$ cat config.mk
export PLATFORM = asap7
export DESIGN_NAME = stage_layer_scheduler
export DESIGN_NICKNAME = d
export VERILOG_FILES = /design/src/rtl/stage_layer_scheduler_pkg.sv /design/src/rtl/stage_bias_regfile.sv /design/src/rtl/stage_layer_scheduler.sv
export SDC_FILE = /design/constraint.sdc
export NUM_CORES = 1
export LEC_CHECK = 0
export BUFFER_PORTS_ARGS = -buffer_cell BUFx2_ASAP7_75t_R
export CORE_MARGIN = 1
export CORE_UTILIZATION = 45
export CORNER = BC
export DETAILED_ROUTE_END_ITERATION = 10
export GPL_TIMING_DRIVEN = 0
export PLACE_DENSITY = 0.66
export SLEW_MARGIN = 20
export SYNTH_ARGS = -nofsm -noshare
export SYNTH_HDL_FRONTEND = slang
export SYNTH_SLANG_ARGS = --single-unit
$ cat constraint.sdc
# times in ps, capacitances in fF
create_clock -name clk -period 900 [get_ports clk]
set_clock_uncertainty 15 [all_clocks]
set_input_delay 90 -clock clk [delete_from_list [all_inputs] [get_ports clk]]
set_output_delay 90 -clock clk [all_outputs]
set_load 5 [all_outputs]
$ cat src/rtl/stage_layer_scheduler_pkg.sv
// Shared types for the layer scheduler: token width and scheduler FSM encoding.
package stage_layer_scheduler_pkg;

  localparam int att_width = 16;

  typedef enum logic [2:0] {
    SCH_IDLE,
    SCH_LOAD,
    SCH_RUN,
    SCH_CAPTURE,
    SCH_DONE
  } stage_sch_state_t;

endpackage

$ cat src/rtl/stage_bias_regfile.sv
// Per-layer bias table: two entries per layer, written from the config port, read
// combinationally by the current layer index.
module stage_bias_regfile
  import stage_layer_scheduler_pkg::*;
#(
  parameter  int N_LAYER = 4,
  localparam int LW      = (N_LAYER > 1) ? $clog2(N_LAYER) : 1
) (
  input  logic                 clk,
  input  logic                 rst,
  input  logic                 we,
  input  logic [LW-1:0]        wr_idx,
  input  logic                 wr_sel,
  input  logic [att_width-1:0] wdata,
  input  logic [LW-1:0]        rd_idx,
  output logic [att_width-1:0] bias_1,
  output logic [att_width-1:0] bias_2
);

  logic [att_width-1:0] bias_1_q [N_LAYER];
  logic [att_width-1:0] bias_2_q [N_LAYER];

  // Out-of-range addresses (non power-of-two N_LAYER) are dropped.
  always_ff @(posedge clk or posedge rst) begin
    if (rst) begin
      bias_1_q <= '{default: '0};
      bias_2_q <= '{default: '0};
    end else if (we && (int'(wr_idx) < N_LAYER)) begin
      if (wr_sel) bias_2_q[wr_idx] <= wdata;
      else        bias_1_q[wr_idx] <= wdata;
    end
  end

  assign bias_1 = bias_1_q[rd_idx];
  assign bias_2 = bias_2_q[rd_idx];

endmodule

$ cat src/rtl/stage_layer_scheduler.sv
// Runs one shared stage block N_LAYER times on a token, feeding each layer's result
// back as the next layer's input, with a per-layer RUN timeout.
module stage_layer_scheduler
  import stage_layer_scheduler_pkg::*;
#(
  parameter  int N_LAYER = 4,
  parameter  int TIMEOUT = 255,
  localparam int LW      = (N_LAYER > 1) ? $clog2(N_LAYER) : 1
) (
  input  logic                 clk,
  input  logic                 rst,
  input  logic                 start,
  input  logic [att_width-1:0] i_data,
  input  logic                 cfg_we,
  input  logic [LW-1:0]        cfg_addr,
  input  logic                 cfg_sel,
  input  logic [att_width-1:0] cfg_wdata,
  output logic                 stage_en,
  output logic [att_width-1:0] stage_in,
  output logic [att_width-1:0] stage_bias_1,
  output logic [att_width-1:0] stage_bias_2,
  input  logic                 stage_end,
  input  logic [att_width-1:0] stage_out,
  output logic                 busy,
  output logic                 done,
  output logic                 err,
  output logic [att_width-1:0] o_data,
  output logic [LW-1:0]        layer_idx
);

  localparam int CW = (TIMEOUT > 1) ? $clog2(TIMEOUT) : 1;

  stage_sch_state_t     state_q, state_d;
  logic [att_width-1:0] act_q;
  logic [att_width-1:0] o_data_q;
  logic [LW-1:0]        layer_q;
  logic [CW-1:0]        cnt_q;
  logic                 err_q;
  logic                 timeout_hit;
  logic                 last_layer;

  assign timeout_hit = (cnt_q == CW'(TIMEOUT - 1));
  assign last_layer  = (layer_q == LW'(N_LAYER - 1));

  // Table writes are only honoured while idle so biases stay stable during a pass.
  stage_bias_regfile #(.N_LAYER(N_LAYER)) u_bias_regfile (
    .clk    (clk),
    .rst    (rst),
    .we     (cfg_we && (state_q == SCH_IDLE)),
    .wr_idx (cfg_addr),
    .wr_sel (cfg_sel),
    .wdata  (cfg_wdata),
    .rd_idx (layer_q),
    .bias_1 (stage_bias_1),
    .bias_2 (stage_bias_2)
  );

  always_ff @(posedge clk or posedge rst) begin
    if (rst) state_q <= SCH_IDLE;
    else     state_q <= state_d;
  end

  always_comb begin
    state_d  = state_q;
    stage_en = 1'b0;
    busy     = 1'b1;
    done     = 1'b0;
    case (state_q)
      SCH_IDLE: begin
        busy = 1'b0;
        if (start) state_d = SCH_LOAD;
      end
      SCH_LOAD: state_d = SCH_RUN;
      SCH_RUN: begin
        stage_en = 1'b1;
        // A stage finishing on the last allowed cycle still counts as success.
        if (stage_end)        state_d = SCH_CAPTURE;
        else if (timeout_hit) state_d = SCH_IDLE;
      end
      SCH_CAPTURE: state_d = last_layer ? SCH_DONE : SCH_LOAD;
      SCH_DONE: begin
        done    = 1'b1;
        state_d = SCH_IDLE;
      end
      default: state_d = SCH_IDLE;
    endcase
  end

  always_ff @(posedge clk or posedge rst) begin
    if (rst) begin
      act_q    <= '0;
      o_data_q <= '0;
      layer_q  <= '0;
      cnt_q    <= '0;
      err_q    <= 1'b0;
    end else begin
      case (state_q)
        SCH_IDLE: begin
          if (start) begin
            act_q   <= i_data;
            layer_q <= '0;
            err_q   <= 1'b0;
          end
        end
        SCH_LOAD: cnt_q <= '0;
        SCH_RUN: begin
          cnt_q <= cnt_q + CW'(1);
          if (!stage_end && timeout_hit) err_q <= 1'b1;
        end
        SCH_CAPTURE: begin
          act_q <= stage_out;
          // Final result lands in o_data so it is valid in the same cycle as done.
          if (last_layer) o_data_q <= stage_out;
          else            layer_q  <= layer_q + LW'(1);
        end
        default: ;
      endcase
    end
  end

  assign stage_in  = act_q;
  assign o_data    = o_data_q;
  assign err       = err_q;
  assign layer_idx = layer_q;

endmodule
# Yosys cells after proc, flatten, opt, wreduce, memory -nomap -nowiden
# Cells that the tools add are included.
[totals]
ff_bits = 174
out_inout_bits = 70
elab_cells = 74
[classes]
n_addsub = 2
magnitude_cmp = 3
n_eq_ne = 10
n_mux = 27
bitwise = 3
reduce_logical = 15
[op_table]
columns = ["operator", "n"]
rows = [
  ["$bwmux W64", 2],
  ["$mux W16", 6],
  ["$bmux W16 S2", 2],
  ["$demux W16 S2", 1],
  ["$pmux W16 S2", 1],
  ["$pmux W8 S2", 1],
  ["$mux W3", 4],
  ["$pmux W3 S4", 1],
  ["$reduce_and A2 Y1", 5],
  ["$add A8 B1 Y8 const B", 1],
  ["$eq A8 B8 Y1 const B", 1],
  ["$eq A3 B2 Y1 const B", 2],
  ["$ge A3 B3 Y1 const B", 2],
  ["$ne A2 B2 Y1 const B", 3],
  ["$not A2 Y3", 2],
  ["$reduce_and A3 Y1", 2],
  ["$reduce_bool A2 Y1", 3],
  ["$mux W1", 5],
  ["$mux W2", 2],
  ["$pmux W2 S2", 1],
  ["$eq A3 B1 Y1 const B", 1],
  ["$eq A3 B3 Y1 const B", 1],
  ["$logic_and A1 B1 Y1", 3],
  ["$logic_not A3 Y1", 1],
  ["other kinds (7)", 7],
]

# Depth between registers and ports, before layout
# Gate-level depths: netlist of run 1.
[depth]
ltp_word = 6
mapped_depth = 7

# Cells and area by module
# From an unflattened synthesis of run 1, not the netlist that was laid out.
[hier_totals]
cells_unflattened = 980
hier_area_um2 = 135.944
[modules_own_cells]
columns = ["module", "instances", "cells_each", "area_per_inst_um2", "seq_area_each_um2"]
rows = [
  ["stage_bias_regfile", 1, 759, 102.964, 48.522],
  ["stage_layer_scheduler", 1, 221, 32.980, 17.438],
]

# Least setup slack after synthesis of run 1
# Ideal clock, no wire load.
[synth_timing]
path_kind = "reg2out"
from = "register layer_q[0], in the netlist layer_idx[0]"
to = "output port stage_bias_2[7]"
arrival_ps = 166.5
required_ps = 795.0
path_slack_ps = 628.5
path_stages_with_launch = 6
n_path_buf = 3
cell_sequence = "DFFASRHQNx1 -> BUFx2 -> BUFx2 -> BUFx2 -> OA211x2 -> AO21x1"
[synth_between]
elab_chain_cells = 4
[synth_lines]
columns = ["item", "line", "rtl"]
rows = [
  ["from (decl)", "stage_layer_scheduler.sv:36", "logic [LW-1:0] layer_q;"],
  ["from (signal assigned)", "stage_layer_scheduler.sv:114", "else layer_q <= layer_q + LW'(1);"],
  ["$not A2 Y3 (implied by the code)", "stage_bias_regfile.sv:35", "assign bias_2 = bias_2_q[rd_idx];"],
  ["$bmux W16 S2", "stage_bias_regfile.sv:35", ""],
  ["$mux W16 (implied by the code) (2 in series)", "stage_bias_regfile.sv:35", ""],
  ["to (decl)", "stage_layer_scheduler.sv:21", "output logic [att_width-1:0] stage_bias_2,"],
]
# No other way between the ends. The select of a mux whose other input is x is not followed.

# Worst setup path after layout of run 1
[layout_timing]
from = "register layer_q[0], in the netlist layer_idx[0]"
to = "output port stage_bias_2[0]"
# The elaborated chain is that of the path after synthesis.

==> impl_metrics.toml, run 1 <==
[status]
status = "finished, final reports clean"

[detailed_routing]
drt_iter0_markers = 206
ant_nets = 0
wl_um = 3066
routed-via-count = 9276
first_pass_iters = 4
wl_per_cell_um = 2.319
vias_per_cell = 7.017
drc = 0

[cts]
cts_resized = 0
cts.clk_slew.worst_paths_ps = 13
cts_buffer_depth = 2
cts_tree = "done"
cts_hold_buf = 0
numCtsBuffers = 17
clk_latency_ps = 65
h-tree-depth = 4
cts_sinks = 174
cts_setup_buffers = 0
clockRootBuffer = "BUFx4"

[setup_path]
slowest_delay_ps = 43
worst-endpoint-arrival_ps = 270
cp_top_family = "buffers and inverters"
critPathKind = "reg2out"
startpoint_type = "register"
slowest_stage = "DFFASRHQNx1"
endpoint_kind = "output pin"
cp.depth = 6
crit_required_ps = 795
worstRegToRegCells = 7
path_cells = "BUFx2, BUFx2, BUFx2, OA211x2, AO21x1, BUFx2"
cp_max_fo = 10
crit_top_cell = "BUFx2"
cp_num_buf_inv = 4

[synth]
syn-cell-area_um2 = 129.6
async_reset_ff_share_pct = 100.0
synthFlopType = "DFFASRHQNx1"
yosysUniqueCellTypes = 28
ys_warn_count = 1
synth_top_area_cell = "DFFASRHQNx1"
yosysSeqAreaShare_pct = 50.88
avgSynthCellArea_um2 = 0.1499
synth_top_area_share_pct = 50.88
synth-seq-cells = 174
syn_inst = 865
synthTopCellsByArea = "DFFASRHQNx1 51%, OA21x2 12%, NAND2x1 11%"

[sta]
hold_violations = 0
period_share_pct = 41.68
drv_slew = 0
period_needed_ps = 375.1
fmax_ghz = 2.666
fin_ws_ps = 524.9
worst_pin_slew_ps = 120.8
setup_tns_ps = 0
setup_viol = 0
timing.hold.ws_ps = 22.97
relSlewSlack_pct = 62.26
rsz0062_at_grt = "no"

[die]
die_area_um2 = 360.0
rows = 62
dieWidth_um = 18.97
boundaryPins = 126
start_util_pct = 45.82
die_h_um = 18.97
core-area_um2 = 282.9

[worst_hold_path]
hold_path.class = "reg2reg"
hold-path-cell-count = 1

[layout]
layout-drive-gt1-share_pct = 39.32
synthToLayoutAreaGrowth_pct = 21.10
diodes = 0
layoutNonFillerInstCount = 1322
mostFrequentLayoutCells = "174 x DFFASRHQNx1, 174 x TIEHIx1, 167 x NAND2x1, 152 x BUFx2, 148 x OA21x2"
utilization_pct = 55.49
nNetsFinal = 1241

[placement]
place_congestion = 0.5651
dp_hpwl_um = 2189
pre_cts_ws_ps = 593.2
dp_cells = 1290
port_buffers = 125

[run]
maxCapViolations = 0

[global_route]
grt_max_degree = 48
track_usage_pct = 10.29
grt_pass1_vias = 8146
grt_overflow = 0
grt_pass1_wl_um = 4614

[power]
ir_drop_mv = 3.947
cellPowerDensity_nw_per_um2 = 11130
p_leak_nw = 83.41
[registers in the layout, indices dropped and copies added (netlist names)]
| signal | count |
|---|---|
| layer_idx | 2 |
| o_data | 16 |
| stage_in | 16 |
| state_q | 3 |
| u_bias_regfile.bias_1_q | 64 |
| u_bias_regfile.bias_2_q | 64 |
| cnt_q | 8 |
| err | 1 |
[path summary, 6_finish.rpt]
check                      slack, ps    startpoint                           to
max                              525  layer_idx[0]              stage_bias_2[0]
min                               23           err                          err
max reg2reg                      670    state_q[0]  u_bias_regfile.bias_1_q[54]
min reg2reg                       23           err                          err
max in group asynchronous        748           rst                 layer_idx[1]
min in group asynchronous         24           rst                    o_data[1]
[worst reg2reg max path: cells and delay by family, from the launching register on]
kind / cells / stage delay (ps)
AO/OA/AOI/OAI: 1 / 17
flip-flops: 1 / 58
AND/OR/NAND/NOR: 3 / 69
buffers and inverters: 3 / 56
[kinds of logic after synthesis]
family,Yosys count,synth area share [%]
AOI/OAI and AO/OA,280,23.12
buffers and inverters,144,7.726
DFF,174,50.88
other,1,0.03374
and+or+nand+nor,266,18.24
[where the power goes]
group	internal [W]	total, W	switching (W)
Sequential	0.000504	0.000612	0.000108
Combinational	0.000423	0.000876	0.000452
Clock	0.000136	0.000259	0.000123
Total	0.00106	0.00175	0.000684
[final cells by class]
type                    instances  area, um^2
flip-flops and latches        174       65.96
fillers                      1550       125.9
clock buffers                  21       4.082
multi-input cells             546       53.63
inverters                      82       3.630
plain buffers                  62       6.415
clock inverters                11       1.983
repair buffers                128       10.07
tie cells                     174       7.611
well taps                     124       3.616
[stage by stage]
step	area (um^2)	total power, W
finish	157.0	0.001747
global route	157.0	0.001797
CTS	157.0	0.001750
detailed placement	150.9	0.001493
global placement	149.9	0.001495
floorplan	137.2	0.001320
[layer usage]
layer / share of wire [%] / routed length [um] / vias up / global-route usage, %
M1: - / - / 3323 / -
M2: 40 / 1228 / 5279 / 26.47
M3: 47 / 1435 / 580 / 19.30
M4: 9.7 / 298 / 94 / 2.165
M5: 3.4 / 103 / 0 / 2.772
M6: 0 / 0 / 0 / 0
M7: 0 / 0 / - / 0
[synthesized netlist by cell type, types with 14 or more instances]
| cell type | n |
|---|---|
| DFFASRHQNx1 | 174 |
| NAND2x1 | 167 |
| OA21x2 | 148 |
| INVx1 | 81 |
| OR2x2 | 50 |
| AO21x1 | 39 |
| OAI21x1 | 38 |
| OA211x2 | 35 |
| BUFx2 | 26 |
| BUFx6f | 20 |
| NOR2x1 | 20 |
| BUFx3 | 14 |
No activity file was read; power rests on OpenSTA's default activity.
==> run 2, diff against run 1 <==
==> constraint.sdc (replaced) <==
# times in ps, capacitances in fF
create_clock -name clk -period 390 [get_ports clk]
set_clock_uncertainty 15 [all_clocks]
set_input_delay 39 -clock clk [delete_from_list [all_inputs] [get_ports clk]]
set_output_delay 39 -clock clk [all_outputs]
set_load 5 [all_outputs]
==> impl_metrics.toml, run 2 (same netlist as run 1, synthesis figures left out) <==
[cts]
cts_setup_buffers = 0
cts.clk_slew.worst_paths_ps = 16
cts_tree = "done"
cts_hold_buf = 136
cts_buffer_depth = 2
cts_resized = 0
clk_latency_ps = 66
h-tree-depth = 4
numCtsBuffers = 17
clockRootBuffer = "BUFx4"
cts_sinks = 174

[die]
dieWidth_um = 18.97
die_h_um = 18.97
die_area_um2 = 360.0
start_util_pct = 45.82
boundaryPins = 126
rows = 62
core-area_um2 = 282.9

[layout]
synthToLayoutAreaGrowth_pct = 28.97
layout_commonest_cell = "BUFx2"
diodes = 0
mostFrequentLayoutCells = "292 x BUFx2, 174 x DFFASRHQNx1, 174 x TIEHIx1, 167 x NAND2x1, 148 x OA21x2"
layoutNonFillerInstCount = 1462
top_regs = "u_bias_regfile.bias_1_q x64, u_bias_regfile.bias_2_q x64"
nNetsFinal = 1381
layout-drive-gt1-share_pct = 45.67

[setup_path]
crit_required_ps = 336
cp_top_family = "buffers and inverters"
crit_top_cell = "BUFx2"
critPathLaunch = "layer_idx[0]"
cp_num_buf_inv = 4
worst-endpoint-arrival_ps = 273
endpoint_kind = "output pin"
cp_max_fo = 10
r2r_start = "state_q[0]"
startpoint_type = "register"
slowest_delay_ps = 43
critPathKind = "reg2out"
path_cells = "BUFx2, BUFx2, BUFx2, OA211x2, AO21x1, BUFx2"
slowest_stage = "DFFASRHQNx1"

[detailed_routing]
first_pass_iters = 4
drc = 0
wl_per_cell_um = 2.278
wl_um = 3330
drt_iter0_markers = 208
routed-via-count = 10090
vias_per_cell = 6.902
ant_nets = 0

[sta]
fmax_ghz = 3.063
drv_slew = 0
worst_pin_slew_ps = 122.6
rsz0062_at_grt = "no"
period_needed_ps = 326.5
setup_viol = 0
period_share_pct = 83.73
timing.hold.ws_ps = 3.363
hold_violations = 0
relSlewSlack_pct = 61.68

[power]
power_w = 0.004125
cellPowerDensity_nw_per_um2 = 24670
ir_drop_mv = 8.838
p_leak_nw = 89.49

[placement]
dp_hpwl_um = 2189
port_buffers = 125
place_congestion = 0.5651
dp_cells = 1290

[global_route]
grt_pass1_vias = 8929
grt_pass1_wl_um = 5000
grt_max_degree = 48
grt_overflow = 0
track_usage_pct = 11.19

[status]
status = "finished, final reports clean"

[worst_hold_path]
hp-start = "stage_out[1]"
hold_path.class = "in2reg"

[run]
maxCapViolations = 0
## run 2: cell types whose count changed in the layout (fill, tap and decap cells not counted), sizes merged
cell	before	now
BUF	211	351
## run 2: worst paths after layout
| path | endpoint | slack [ps] | cells past startpoint |
|---|---|---|---|
| worst max-delay path | stage_bias_2[3] | 63 | 6 |
| worst min-delay path | stage_in[1] | 3 | 4 |
| worst max register to register | u_bias_regfile.bias_1_q[54] | 162 | 7 |
| worst min register to register | err | 23 | 1 |
| max in group asynchronous | u_bias_regfile.bias_1_q[10] | 258 | 6 |
| min in group asynchronous | o_data[5] | 9 | 5 |
## run 2: routing by layer
layer  up-vias  track usage [%]  routed length, um
M6           0                0                  0
M2        5650            28.75               1295
M4         103            2.435                383
M5           0            2.591                 92
M3         734            21.27               1558
M7           -                0                  0
M1        3603                -                  -
## run 2: where the power goes
group	leakage, nW	switching (W)	internal, W	total, W
sequential	21.3	0.000250	0.00116	0.00141
combinational	63.4	0.00107	0.00104	0.00211
clock	4.77	0.000284	0.000313	0.000597
## run 2: per-stage QoR
| stage | worst slack [ps] | area, um^2 | TNS (ps) | util [%] |
|---|---|---|---|---|
| finish | 63.47 | 167.2 | 0 | 59.10 |
| global route | 56.79 | 167.2 | 0 | 59.10 |
| CTS | 63.28 | 166.9 | 0 | 58.99 |
| detailed placement | 134.2 | 150.9 | 0 | 53.34 |
| global placement | -102.0 | 149.9 | -16044 | 52.99 |
| floorplan | 8.365 | 137.2 | 0 | - |
## run 2: final cells by class
type	instances	area (um^2)
buffer	62	6.415
clock buffer	21	4.082
clock inverter	11	1.983
fill	1503	115.7
inverter	82	3.630
multi-input combinational	546	53.63
sequential	174	65.96
tap	124	3.616
tie	174	7.611
timing repair buffer	268	20.28
## run 2: worst reg2reg max path, delay by kind of cell (launching register included)
family | cells | stage delay [ps]
buffers and inverters | 3 | 56
AOI/OAI and AO/OA | 1 | 17
DFF | 1 | 58
and+or+nand+nor | 3 | 68
==> run 3, diff against run 2 <==
--- a/config.mk
+++ b/config.mk
@@ -11,7 +11,7 @@
 export CORNER = BC
 export DETAILED_ROUTE_END_ITERATION = 10
 export GPL_TIMING_DRIVEN = 0
-export PLACE_DENSITY = 0.66
+export PLACE_DENSITY = 0.69
 export SLEW_MARGIN = 20
 export SYNTH_ARGS = -nofsm -noshare
 export SYNTH_HDL_FRONTEND = slang
==> constraint.sdc (replaced) <==
# times in ps, capacitances in fF
create_clock -name clk -period 300 [get_ports clk]
set_clock_uncertainty 15 [all_clocks]
set_input_delay 30 -clock clk [delete_from_list [all_inputs] [get_ports clk]]
set_output_delay 30 -clock clk [all_outputs]
set_load 5 [all_outputs]
==> impl_metrics.toml, run 3 (same netlist as run 1, synthesis figures left out) <==
[sta]
hold_violations = 0
relSlewSlack_pct = 50.56
drv_slew = 0
rsz0062_at_grt = "no"
period_share_pct = 97.32
setup_viol = 0
setup_tns_ps = 0
fin_ws_ps = 8.027
period_needed_ps = 292.0
worst_pin_slew_ps = 158.2
fmax_ghz = 3.425

[detailed_routing]
drc = 0
first_pass_iters = 4
vias_per_cell = 6.719
wl_per_cell_um = 2.130
ant_nets = 0
wl_um = 3144
drt_iter0_markers = 220
routed-via-count = 9917

[power]
p_leak_nw = 90.37
cellPowerDensity_nw_per_um2 = 31650
ir_drop_mv = 10.87

[die]
die_area_um2 = 360.0
start_util_pct = 45.82
boundaryPins = 126
rows = 62
core-area_um2 = 282.9
die_h_um = 18.97
dieWidth_um = 18.97

[setup_path]
cp_max_fo = 10
crit_top_cell = "BUFx2"
startpoint_type = "register"
crit_required_ps = 255
cp_top_family = "buffers and inverters"
rrSetupSlack_ps = 65
cp.depth = 6
rr_endpoint = "u_bias_regfile.bias_1_q[3]"
cp_num_buf_inv = 4
slowest_stage = "DFFASRHQNx1"
critPathKind = "reg2out"
r2r_start = "state_q[0]"
path_cells = "BUFx2, INVx2, BUFx2, OA211x2, AO21x1, BUFx2"
worstRegToRegCells = 7
endpoint_kind = "output pin"
slowest_delay_ps = 39
worst-endpoint-arrival_ps = 247

[global_route]
grt_pass1_wl_um = 4793
grt_max_degree = 75
grt_overflow = 0
track_usage_pct = 10.65
grt_pass1_vias = 8789

[cts]
cts.clk_slew.worst_paths_ps = 12
h-tree-depth = 4
cts_setup_buffers = 0
clockRootBuffer = "BUFx4"
cts_tree = "done"
clk_latency_ps = 65
cts_buffer_depth = 2
cts_sinks = 174
numCtsBuffers = 17

[worst_hold_path]
hold_path.class = "in2reg"
hold_path_end = "stage_in[9]"
hold-path-cell-count = 5
hp-start = "i_data[9]"

[layout]
mostFrequentLayoutCells = "306 x BUFx2, 174 x DFFASRHQNx1, 174 x TIEHIx1, 167 x NAND2x1, 148 x OA21x2"
diodes = 0
layout_commonest_cell = "BUFx2"
nNetsFinal = 1399
synthToLayoutAreaGrowth_pct = 28.80
top_regs = "u_bias_regfile.bias_1_q x64, u_bias_regfile.bias_2_q x64"
fill_cells = 1529
layout-drive-gt1-share_pct = 46.38

[placement]
place_congestion = 0.5592
dp_hpwl_um = 2098
pre_cts_ws_ps = 55.08
port_buffers = 125

[run]
maxCapViolations = 0

[status]
status = "finished, final reports clean"
==> run 3: per-stage QoR <==
stage          instances  hold slack (ps)  total power [W]  cell area (um^2)  utilization, %
2_1_floorplan       1038            16.88         0.003951             137.2               -
3_3_place_gp        1287            23.10         0.004465             150.0           53.00
3_5_place_dp        1289            23.55         0.004468             150.6           53.24
4_1_cts             1469           0.1445         0.005277             166.4           58.82
5_1_grt             1476          0.07684         0.005436             167.0           59.02
6_report            1476            3.370         0.005285             167.0           59.02
==> run 3: area by class of cell <==
type | count | area [um^2] | area share (%)
sequential | 174 | 65.96 | 39.50
multi-input combinational | 546 | 53.63 | 32.11
timing repair buffer | 287 | 21.42 | 12.83
tie | 174 | 7.611 | 4.558
buffer | 61 | 6.444 | 3.859
inverter | 82 | 3.689 | 2.209
clock buffer | 19 | 3.616 | 2.165
tap | 124 | 3.616 | 2.165
clock inverter | 9 | 1.006 | 0.6025
==> run 3: metal layers <==
metal | vias to the layer above | share of wire, % | wire length, um | track usage (%)
M7 | - | 0 | 0 | 0
M3 | 692 | 48 | 1510 | 20.73
M2 | 5484 | 38 | 1198 | 26.88
M5 | 0 | 3.0 | 95 | 2.829
M4 | 106 | 11 | 339 | 1.861
M1 | 3635 | - | - | -
M6 | 0 | 0 | 0 | 0
==> run 3: worst register-to-register path, delay by kind of cell, from the launching register on <==
family          cells  stage delay [ps]
flops               1               58
simple gates        3               69
buf+inv             3               62
compound gates      1               16
==> run 3: timing repair <==
item,4_1_cts,5_1_grt
gates resized for setup,5,3
hold buffers,153,7
endpoints found under the hold margin,300,13
endpoints found under the setup margin,17,4
==> run 3: how the worst max path moves through the flow <==
stage / from / to / slack, ps
CTS: layer_idx[0] / stage_bias_2[3] / 6
global placement: rst / cnt_q[6] / 25
global route: layer_idx[1] / stage_bias_2[3] / 0.5
finish: layer_idx[1] / stage_bias_2[3] / 8
detailed placement: layer_idx[0] / stage_bias_2[3] / 55
floorplan: layer_idx[0] / stage_bias_2[7] / 89
==> run 3: power breakdown <==
| group | switching (W) | internal (W) |
|---|---|---|
| combinational | 0.00139 | 0.00137 |
| sequential | 0.000322 | 0.00152 |
| clock | 0.000335 | 0.000353 |
